### config.mk
export PLATFORM = asap7
export DESIGN_NAME = demux_1x16_frame
export DESIGN_NICKNAME = d
export VERILOG_FILES = /design/src/rtl/demux_1x16_frame.sv
export SDC_FILE = /design/constraint.sdc
export NUM_CORES = 1
export LEC_CHECK = 0
export ABC_AREA = 1
export BUFFER_PORTS_ARGS = -buffer_cell BUFx2_ASAP7_75t_R
export CORE_ASPECT_RATIO = 1.75
export CORE_UTILIZATION = 30
export CORNER = TC
export DETAILED_ROUTE_END_ITERATION = 7
export GPL_ROUTABILITY_DRIVEN = 0
export PLACE_DENSITY = 0.51
export SLEW_MARGIN = 0
export SYNTH_ARGS = -nofsm -noshare
export SYNTH_HDL_FRONTEND = slang
export SYNTH_SLANG_ARGS = --single-unit
### constraint.sdc
# times in ps, capacitances in fF
create_clock -name clk_i -period 327 [get_ports clk_i]
set_clock_uncertainty 10 [all_clocks]
set_input_delay 49.05 -clock clk_i [delete_from_list [all_inputs] [get_ports clk_i]]
set_output_delay 49.05 -clock clk_i [all_outputs]
set_load 1 [all_outputs]
### src/rtl/demux_1x16_frame.sv
// Serial-to-parallel frame demux: steers one bit per transfer into a slot of a 16-bit word
// and offers the completed word downstream with a valid/ready handshake.
// Optional parity port set enabled by defining DEMUX_FRAME_PARITY_EN.
module demux_1x16_frame #(
  parameter int N_OUT = 16,
  parameter int SEL_W = 4
) (
  input  logic             clk_i,
  input  logic             rst_i,
  input  logic             inp_i,
  input  logic             in_valid_i,
  output logic             in_ready_o,
  input  logic [SEL_W-1:0] sel,
  input  logic             auto_i,
  input  logic             flush_i,
  output logic [N_OUT-1:0] out_o,
  output logic [SEL_W:0]   count_o,
  output logic             frame_valid_o,
  input  logic             frame_ready_i
`ifdef DEMUX_FRAME_PARITY_EN
  ,
  input  logic             parity_i,
  output logic             parity_o,
  output logic             parity_err_o
`endif
);

  typedef enum logic {FILL, HOLD} state_t;

  state_t           state;
  logic [N_OUT-1:0] mask;
  logic [SEL_W-1:0] cnt;

  logic [SEL_W-1:0] idx;
  logic             accept;
  logic             new_slot;
  logic             full_nxt;
  logic [N_OUT-1:0] out_nxt;
  logic [N_OUT-1:0] mask_nxt;

  always_comb begin
    idx      = auto_i ? cnt : sel;
    accept   = in_valid_i & in_ready_o;
    out_nxt  = out_o;
    mask_nxt = mask;
    if (accept) begin
      out_nxt[idx]  = inp_i;
      mask_nxt[idx] = 1'b1;
    end
    // Only first writes to a slot advance the count; rewrites just overwrite the bit.
    new_slot = accept & ~mask[idx];
    full_nxt = &mask_nxt;
  end

  always_ff @(posedge clk_i or posedge rst_i) begin
    if (rst_i) begin
      state         <= FILL;
      out_o         <= '0;
      mask          <= '0;
      cnt           <= '0;
      count_o       <= '0;
      frame_valid_o <= 1'b0;
      in_ready_o    <= 1'b1;
`ifdef DEMUX_FRAME_PARITY_EN
      parity_o      <= 1'b0;
      parity_err_o  <= 1'b0;
`endif
    end else if (flush_i) begin
      state         <= FILL;
      out_o         <= '0;
      mask          <= '0;
      cnt           <= '0;
      count_o       <= '0;
      frame_valid_o <= 1'b0;
      in_ready_o    <= 1'b1;
`ifdef DEMUX_FRAME_PARITY_EN
      parity_o      <= 1'b0;
      parity_err_o  <= 1'b0;
`endif
    end else begin
      case (state)
        FILL: begin
          if (accept) begin
            out_o   <= out_nxt;
            mask    <= mask_nxt;
            count_o <= count_o + (SEL_W+1)'(new_slot);
            if (auto_i) cnt <= cnt + SEL_W'(1);
`ifdef DEMUX_FRAME_PARITY_EN
            parity_o <= ^out_nxt;
`endif
            if (full_nxt) begin
              state         <= HOLD;
              in_ready_o    <= 1'b0;
              frame_valid_o <= 1'b1;
`ifdef DEMUX_FRAME_PARITY_EN
              parity_err_o  <= parity_i ^ (^out_nxt);
`endif
            end
          end
        end
        HOLD: begin
          // out_o is deliberately kept; the next frame overwrites it slot by slot.
          if (frame_ready_i) begin
            state         <= FILL;
            mask          <= '0;
            cnt           <= '0;
            count_o       <= '0;
            in_ready_o    <= 1'b1;
            frame_valid_o <= 1'b0;
`ifdef DEMUX_FRAME_PARITY_EN
            parity_err_o  <= 1'b0;
`endif
          end
        end
      endcase
    end
  end

endmodule

==> results of run 1 <==
==> per-stage QoR <==
step	TNS (ps)	total power, mW
2_1_floorplan	-27.3	0.161
3_3_place_gp	-255	0.189
3_5_place_dp	-285	0.189
4_1_cts	-66.0	0.286
5_1_grt	-133	0.297
6_report	-69.9	0.286
==> worst register-to-register path: stages, from the launching register on <==
cell and delay, ps:
DFFASRHQNx1 72, AOI21x1 36, BUFx3 28, AND2x4 19
BUFx6f 20, NAND2x1 15, OA21x2 28, NOR2x1 14
AND4x2 40, NAND3x1 16, BUFx3 23, NAND2x1 10
==> routing by layer <==
layer / share of wire / up-vias / GRT usage
M1: - / 1220 / -
M2: 0.33 / 1778 / 0.123
M3: 0.60 / 89 / 0.163
M4: 0.037 / 23 / 0.0111
M5: 0.034 / 0 / 0.0233
M6: 0 / 0 / 0
M7: 0 / - / 0
==> cell usage in the layout (no fill, tap or decap), types with 13 or more instances in the layout <==
master / instances
BUFx2: 35
AOI21x1: 16
DFFASRHQNx1: 44
TIEHIx1: 44
BUFx3: 52
INVx1: 45
NAND2x1: 18
AO21x1: 30
AO32x1: 15
OAI21x1: 13
NOR2x1: 24
OA21x2: 17
==> power groups by stage <==
stage	Sequential (mW)	Combinational, mW	Clock, mW
floorplan	0.102	0.0596	0
global placement	0.102	0.0868	0
detailed placement	0.102	0.0867	0
CTS	0.0993	0.0895	0.0973
global route	0.0993	0.0959	0.101
finish	0.0991	0.0913	0.0958
==> kinds of logic (layout without fill, tap and decap cells) <==
kind of cell	Yosys count	in the layout
DFF	44	44
other	1	44
and+or+nand+nor	89	89
AOI/OAI and AO/OA	103	103
buffers and inverters	63	153
==> timing repair <==
action / in CTS / in global routing
resized for setup: 5 / 4
setup endpoints to repair: 7 / 7
setup buffers: 2 / 4
pin swaps: 5 / 20
==> Yosys cell counts (all sizes together) (3+ instances only) <==
cell type  count
OAI22          7
OA21          17
BUF            9
AND2          12
INV           54
NAND2         25
NOR2          32
AO21          30
NAND3          3
OR3            5
DFFASRHQN     44
OAI21         13
AO32          15
AND3           8
AOI21         16
==> final cells by class <==
cell class              count  area share
multi-input cells         192       0.387
clock buffers               8      0.0154
well taps                 112      0.0606
tie cells                  44      0.0357
repair buffers             91       0.145
inverters                  54      0.0468
flip-flops and latches     44       0.309
==> flip-flops by register name (all words and copies together), names as in the netlist <==
signal / flops
out_o: 16
cnt: 4
count_o: 5
mask: 16
state: 1
frame_valid_o: 1
in_ready_o: 1
==> final timing paths <==
check | cells after the start | to | from | slack, ps
max in group asynchronous | 3 | count_o[0] | rst_i | 222
hold reg to reg | 1 | count_o[3] | count_o[3] | 47
setup / recovery | 11 | state | cnt[2] | -18
min in group clk_i | 2 | out_o[9] | inp_i | 6
setup reg to reg | 11 | state | cnt[2] | -18
hold / removal | 2 | out_o[8] | rst_i | 4
==> results.yml, run 1 <==
run_status:
  outcome: "finished with violations"
  violations: "negative setup slack"
route:
  wl_per_cell_um: 1.84
  drtIter0Drc: 51
  m2Wirelength_um: 328
  vias_per_cell: 5.71
  dr_wl_m4_um: 37
  drtPass1Iterations: 3
  final_antenna_net_count: 0
  routed_wl_mm: 1.00
  drc_errors: 0
  dr_wl_m3_um: 600
  via_count: 3110
timing:
  hold_slack_ps: 4.05
  setup-violations-final: 6
  fmax_mhz: 2900
  slew_viol_final: 0
  post-route-period-util: 1.06
  period_needed_ps: 345
  rsz0062_at_grt: "true"
  worst_slack_ps: -18.0
  worst_pin_slew_ps: 117
  slew_headroom: 0.635
  hold_violations: 0
clock_tree:
  holdBufCountCts: 0
  cts_buffer_depth: 2
  clock_latency_ps: 57
  root_buffer: "BUFx4"
  tritoncts: "done"
  htreeDepth: 2
  cts-buffers-inserted: 5
  path_clk_slew_ps: 25
  clock-sinks: 44
worst_setup_path:
  critical_path.max_stage_delay_ps: 72
  cp.arrival_ps: 377
  critPathLaunchType: "flip-flop"
  path_cells: "AOI21x1, BUFx3, AND2x4, BUFx6f, NAND2x1, OA21x2, NOR2x1, AND4x2, NAND3x1, BUFx3, NAND2x1"
  crit_fanout: 7
  endpoint_kind: "flip-flop"
  slowest_stage: "DFFASRHQNx1"
  crit_type: "flip-flop to flip-flop"
  crit_family: "simple AND/OR/NAND/NOR gates"
  required_ps: 359
  crit_buf_inv: 3
logic_synthesis:
  synth_compound_area_frac: 0.276
  synthArstFlopShare: 1.00
  synth-simple-area-share: 0.229
  netlist_instances: 300
  synth_comb_area_leader: "compound AO/OA/AOI/OAI gates"
  synth_area_per_cell_um2: 0.135
  synth_xor_area_frac: 0
  synth_area_leader_cell: "DFFASRHQNx1"
  synth_top_cell_area_share: 0.410
  synth_area_leaders: "DFFASRHQNx1 (41%), AO21x1 (6.5%), NOR2x1 (5.4%)"
  seq_area_frac_synth: 0.410
  ys_seq_elements: 44
  yosys_most_used_dff: "DFFASRHQNx1"
  synth-adder-area-share: 0
  yosysWarnings: 1
  ys_types: 31
  synth_area_um2: 40.6
global_route:
  grt_pass1_vias: 2983
  grt_max_degree: 26
  grt_overflow: 0
  grt_use_total: 0.0673
  grt_pass1_wl_mm: 1.53
power_and_ir_drop:
  pwr-share-comb: 0.319
  power.internal_mw: 0.177
  ir_drop_v: 0.00219
  powerDensity_nw_per_um2: 5310
  p_leak_nw: 41.9
  p_switching_mw: 0.109
  netSwitchingFraction: 0.381
  seq_power_share: 0.346
  pwr-share-clk: 0.335
placed_design:
  io_buffers: 33
  hpwl_um: 805
  place_ws_ps: -47.5
  dpl_cell_area_um2: 52.2
  dp_cells: 531
finish:
  final_cells: 545
  drive_gt1_frac: 0.363
  finish.utilization: 0.408
  fin_area_um2: 53.9
  multiInputGateArea_um2: 20.8
  fillers: 701
  nets: 443
  seq_area_um2: 16.7
  areaGrowthSynthToFinish_pct: 32.7
  diodes: 0
floorplan:
  coreArea_um2: 132
  die_h_um: 17.4
  start_util: 0.307
  ios: 34
  row_count: 56
  die_w_um: 10.8
  die-area_um2: 188
min_path:
  hold_class: "input port to asynchronous set/reset pin"
flow_run:
  cap_violations: 0
Power figures use the tool's default switching activity.
==> run 2: changes to the inputs <==
- TNS_END_PERCENT: unset -> 10
==> run 2 against run 1 <==
- the flow still finishes with violations (negative setup slack)
- critical path depth stayed put
- power grew 7.4%
- combinational power increased by 0.9%
- clock power grew 21%
- flip-flop and latch count is the same
- via count decreased by 0.45%
- fmax down 0.15%
- cell count grew 0.18%
- clock-buffer cell count unchanged
- non-clock buffer count grew 1
- first-iteration DRC count is 9.8% lower
- critical path type unchanged
- largest cell class unchanged
==> results.yml, run 2 (same netlist as run 1, synthesis figures left out) <==
run_status:
  outcome: "finished with violations"
  violations: "negative setup slack"
finish:
  finish.utilization: 0.407
  final_common_cell: "BUFx3"
  layout_common_cells: "BUFx3 (55), INVx1 (46), DFFASRHQNx1 (44), TIEHIx1 (44), BUFx2 (33)"
  largestRegisters: "mask x16, out_o x16, count_o x5"
  final_cells: 546
  nets: 444
  drive_gt1_frac: 0.355
  areaGrowthSynthToFinish_pct: 32.4
  diodes: 0
  fin_area_um2: 53.8
clock_tree:
  post_cts_resized: 0
  root_buffer: "BUFx4"
  tritoncts: "done"
  cts_buffer_depth: 2
  htreeDepth: 2
  clock-sinks: 44
  cts-buffers-inserted: 5
  clock_latency_ps: 58
  path_clk_slew_ps: 25
route:
  routed_wl_um: 986
  dr_wl_m3_um: 585
  final_antenna_net_count: 0
  m2Wirelength_um: 340
  drc_errors: 0
  dr_wl_m4_um: 26
  wl_per_cell_um: 1.81
  drtPass1Iterations: 2
  drtIter0Drc: 46
  vias_per_cell: 5.67
  via_count: 3096
timing:
  worst_pin_slew_ps: 164
  slew_viol_final: 0
  worst_slack_ps: -18.5
  period_needed_ps: 346
  post-route-period-util: 1.06
  hold_slack_ps: 5.06
  slew_headroom: 0.486
  hold_violations: 0
  setup-violations-final: 6
  fmax_mhz: 2890
  tns_ps: -67.1
  rsz0062_at_grt: "true"
placed_design:
  dp_cells: 537
  place_ws_ps: -47.3
  io_buffers: 33
  dpl_cell_area_um2: 52.6
  hpwl_um: 807
min_path:
  hold_class: "input port to flip-flop"
worst_setup_path:
  critPathLaunchType: "flip-flop"
  required_ps: 360
  path_cells: "INVx2, NAND2x2, NAND2x2, NOR2x2, AND2x2, AO21x1, NAND2x1, OR3x1, NOR2x1, NAND3x1, OA21x2"
  slowest_stage: "DFFASRHQNx1"
  endpoint_kind: "flip-flop"
  cp.arrival_ps: 379
  critical_path.max_stage_delay_ps: 80
  crit_family: "simple AND/OR/NAND/NOR gates"
  crit_buf_inv: 1
  crit_fanout: 6
  cpMostUsedCell: "NAND2x2"
  crit_type: "flip-flop to flip-flop"
  r2r_slack_ps: -19
global_route:
  grt_max_degree: 35
  grt_pass1_vias: 2993
  grt_pass1_wl_mm: 1.55
  grt_use_total: 0.0678
  grt_overflow: 0
floorplan:
  die-area_um2: 188
  start_util: 0.307
  die_h_um: 17.4
  coreArea_um2: 132
  ios: 34
  die_w_um: 10.8
  row_count: 56
power_and_ir_drop:
  finalPower_mw: 0.308
  powerDensity_nw_per_um2: 5710
  p_leak_nw: 41.3
  ir_drop_v: 0.00236
flow_run:
  cap_violations: 0
[run 2: cell types whose count changed in the layout (fill, tap and decap cells not counted), sizes merged]
cell / change
BUF: +1
[run 2: final timing paths]
| kind | end | depth (start not counted) | startpoint |
|---|---|---|---|
| max in group asynchronous | mask[4] | 3 | rst_i |
| min in group asynchronous | out_o[4] | 2 | rst_i |
| max reg2reg | in_ready_o | 11 | cnt[0] |
| min reg2reg | count_o[3] | 1 | count_o[3] |
| max | in_ready_o | 11 | cnt[0] |
| min | out_o[8] | 2 | inp_i |
[run 2: report_power, final]
part	internal [mW]	switching, mW	total (mW)	leakage (nW)
Clock	0.0635	0.0529	0.116	1.45
Sequential	0.0955	0.00359	0.0991	6.33
Combinational	0.0387	0.0533	0.0921	33.5
Total	0.198	0.110	0.308	41.3
[run 2: timing repair]
action                     CTS  global route
pin swaps                    4             1
setup buffers                1             0
setup endpoints to repair    6             7
hold endpoints to repair     0             0
hold buffers                 0             0
[run 2: final cells by class]
class | instances | area, um2
repair buffers | 92 | 7.80
clock buffers | 8 | 1.09
multi-input cells | 192 | 20.5
tie cells | 44 | 1.92
flip-flops and latches | 44 | 16.7
fillers | 737 | 78.5
well taps | 112 | 3.27
inverters | 54 | 2.51
[run 2: metal layers]
metal	part of all wire	vias to the layer above	track usage
M5	0.033	0	0.0217
M1	-	1222	-
M6	0	0	0
M3	0.59	84	0.164
M2	0.34	1764	0.128
M7	0	-	0
M4	0.026	26	0.00977
==> run 3: changes to the inputs <==
- BUFFER_PORTS_ARGS: -buffer_cell BUFx2_ASAP7_75t_R -> unset
- DONT_BUFFER_PORTS: unset -> 1
- GPL_TIMING_DRIVEN: unset -> 0
- PLACE_DENSITY: 0.51 -> 0.49
==> run 3 against run 2 <==
- the flow still finishes with violations (negative setup slack)
- cell count is 12% lower
- die area stayed put
- sequential share of layout area is 2.6 points higher
- setup slack worse by 5.9 ps
- combinational power is 12% lower
- core utilization is 3.2 points lower
==> results.yml, run 3 (same netlist as run 1, synthesis figures left out) <==
timing:
  fmax_mhz: 2850
  post-route-period-util: 1.07
  slew_headroom: 0.771
  slew_viol_final: 0
  worst_slack_ps: -24.4
  setup-violations-final: 6
  period_needed_ps: 351
  rsz0062_at_grt: "true"
  worst_pin_slew_ps: 73.2
  hold_violations: 0
finish:
  finish.utilization: 0.375
  diodes: 0
  nets: 379
  layout_common_cells: "DFFASRHQNx1 (44), TIEHIx1 (44), INVx1 (41)"
  drive_gt1_frac: 0.279
  areaGrowthSynthToFinish_pct: 22.2
  final_cells: 481
  largestRegisters: "mask x16, out_o x16, count_o x5"
  fin_area_um2: 49.6
worst_setup_path:
  cp.arrival_ps: 385
  crit_type: "flip-flop to flip-flop"
  endpoint_kind: "flip-flop"
  critPathLaunchType: "flip-flop"
  crit_fanout: 4
  required_ps: 360
power_and_ir_drop:
  p_leak_nw: 33.7
  ir_drop_v: 0.00337
  finalPower_mw: 0.298
  powerDensity_nw_per_um2: 6000
clock_tree:
  root_buffer: "BUFx4"
  cts-buffers-inserted: 5
  tritoncts: "done"
  clock-sinks: 44
  path_clk_slew_ps: 26
  cts_buffer_depth: 2
  htreeDepth: 2
  clock_latency_ps: 58
route:
  vias_per_cell: 5.93
  routed_wl_um: 985
  drc_errors: 0
  drtPass1Iterations: 3
  wl_per_cell_um: 2.05
  drtIter0Drc: 31
  via_count: 2852
  final_antenna_net_count: 0
min_path:
  hold_class: "input port to flip-flop"
run_status:
  violations: "negative setup slack"
  outcome: "finished with violations"
floorplan:
  coreArea_um2: 132
  die-area_um2: 188
  start_util: 0.307
  die_h_um: 17.4
  die_w_um: 10.8
  ios: 34
  row_count: 56
flow_run:
  cap_violations: 0
global_route:
  grt_overflow: 0
  grt_use_total: 0.0671
  grt_pass1_wl_mm: 1.50
  grt_pass1_vias: 2780
  grt_max_degree: 29
placed_design:
  hpwl_um: 764
  place_ws_ps: -52.3
  dp_cells: 456
  io_buffers: 0
  dpl_cell_area_um2: 46.1
run 3: changes by cell type in the layout (fill, tap and decap cells not counted), sizes merged:
cell	before	now
BUF	100	35
run 3: cell type report:
class,instances,area [um2]
well taps,112,3.27
repair buffers,18,1.91
tie cells,44,1.92
flip-flops and latches,44,16.7
plain buffers,9,0.948
multi-input cells,192,21.2
fillers,706,82.6
clock buffers,8,1.09
inverters,54,2.60
run 3: path summary, 6_finish.rpt:
kind	from	endpoint	slack [ps]	depth (start not counted)
setup / recovery	cnt[0]	count_o[4]	-24	13
hold / removal	flush_i	mask[1]	0.4	2
setup reg to reg	cnt[0]	count_o[4]	-24	13
hold reg to reg	count_o[3]	count_o[3]	48	1
max in group asynchronous	rst_i	mask[15]	229	5
min in group asynchronous	rst_i	in_ready_o	12	4
run 3: timing repair:
item / in CTS / in global routing
gates cloned: 0 / 0
pin swaps: 6 / 17
setup buffers: 9 / 3
hold endpoints to repair: 18 / 0
resized for setup: 10 / 12
hold buffers: 5 / 0
endpoints found under the setup margin: 17 / 11
run 3: critical path: stages (launching register included):
cell and delay [ps]:
DFFASRHQNx1 78, INVx2 19, NAND2x2 18, NAND2x2 18, BUFx6f 25, NOR2x2 9
OAI21x1 12, AOI21x1 18, NOR2x2 18, NAND3x2 25, NOR3x2 24, NAND3x2 28
OAI21x1 16, NOR2x2 12
run 3: where the power goes:
part           internal, mW  switching (mW)  leakage, nW  total, mW
Combinational        0.0298          0.0516         25.9     0.0815
Sequential           0.0955         0.00362         6.33     0.0991
Clock                0.0635          0.0540         1.45      0.117
Total                 0.189           0.109         33.7      0.298
run 3: metrics by stage:
stage               hold WS (ps)  setup TNS, ps
floorplan                   45.9          -30.4
global placement            47.8           -449
detailed placement          41.7           -440
CTS                        0.186           -116
global route                1.75           -192
finish                     0.446           -113
run 3: metal layers:
layer | wire length [um] | vias to the layer above | GRT usage
M1 | - | 1091 | -
M2 | 302 | 1632 | 0.114
M3 | 586 | 102 | 0.165
M4 | 51 | 27 | 0.0160
M5 | 44 | 0 | 0.0248
M6 | 0 | 0 | 0
M7 | 0 | - | 0
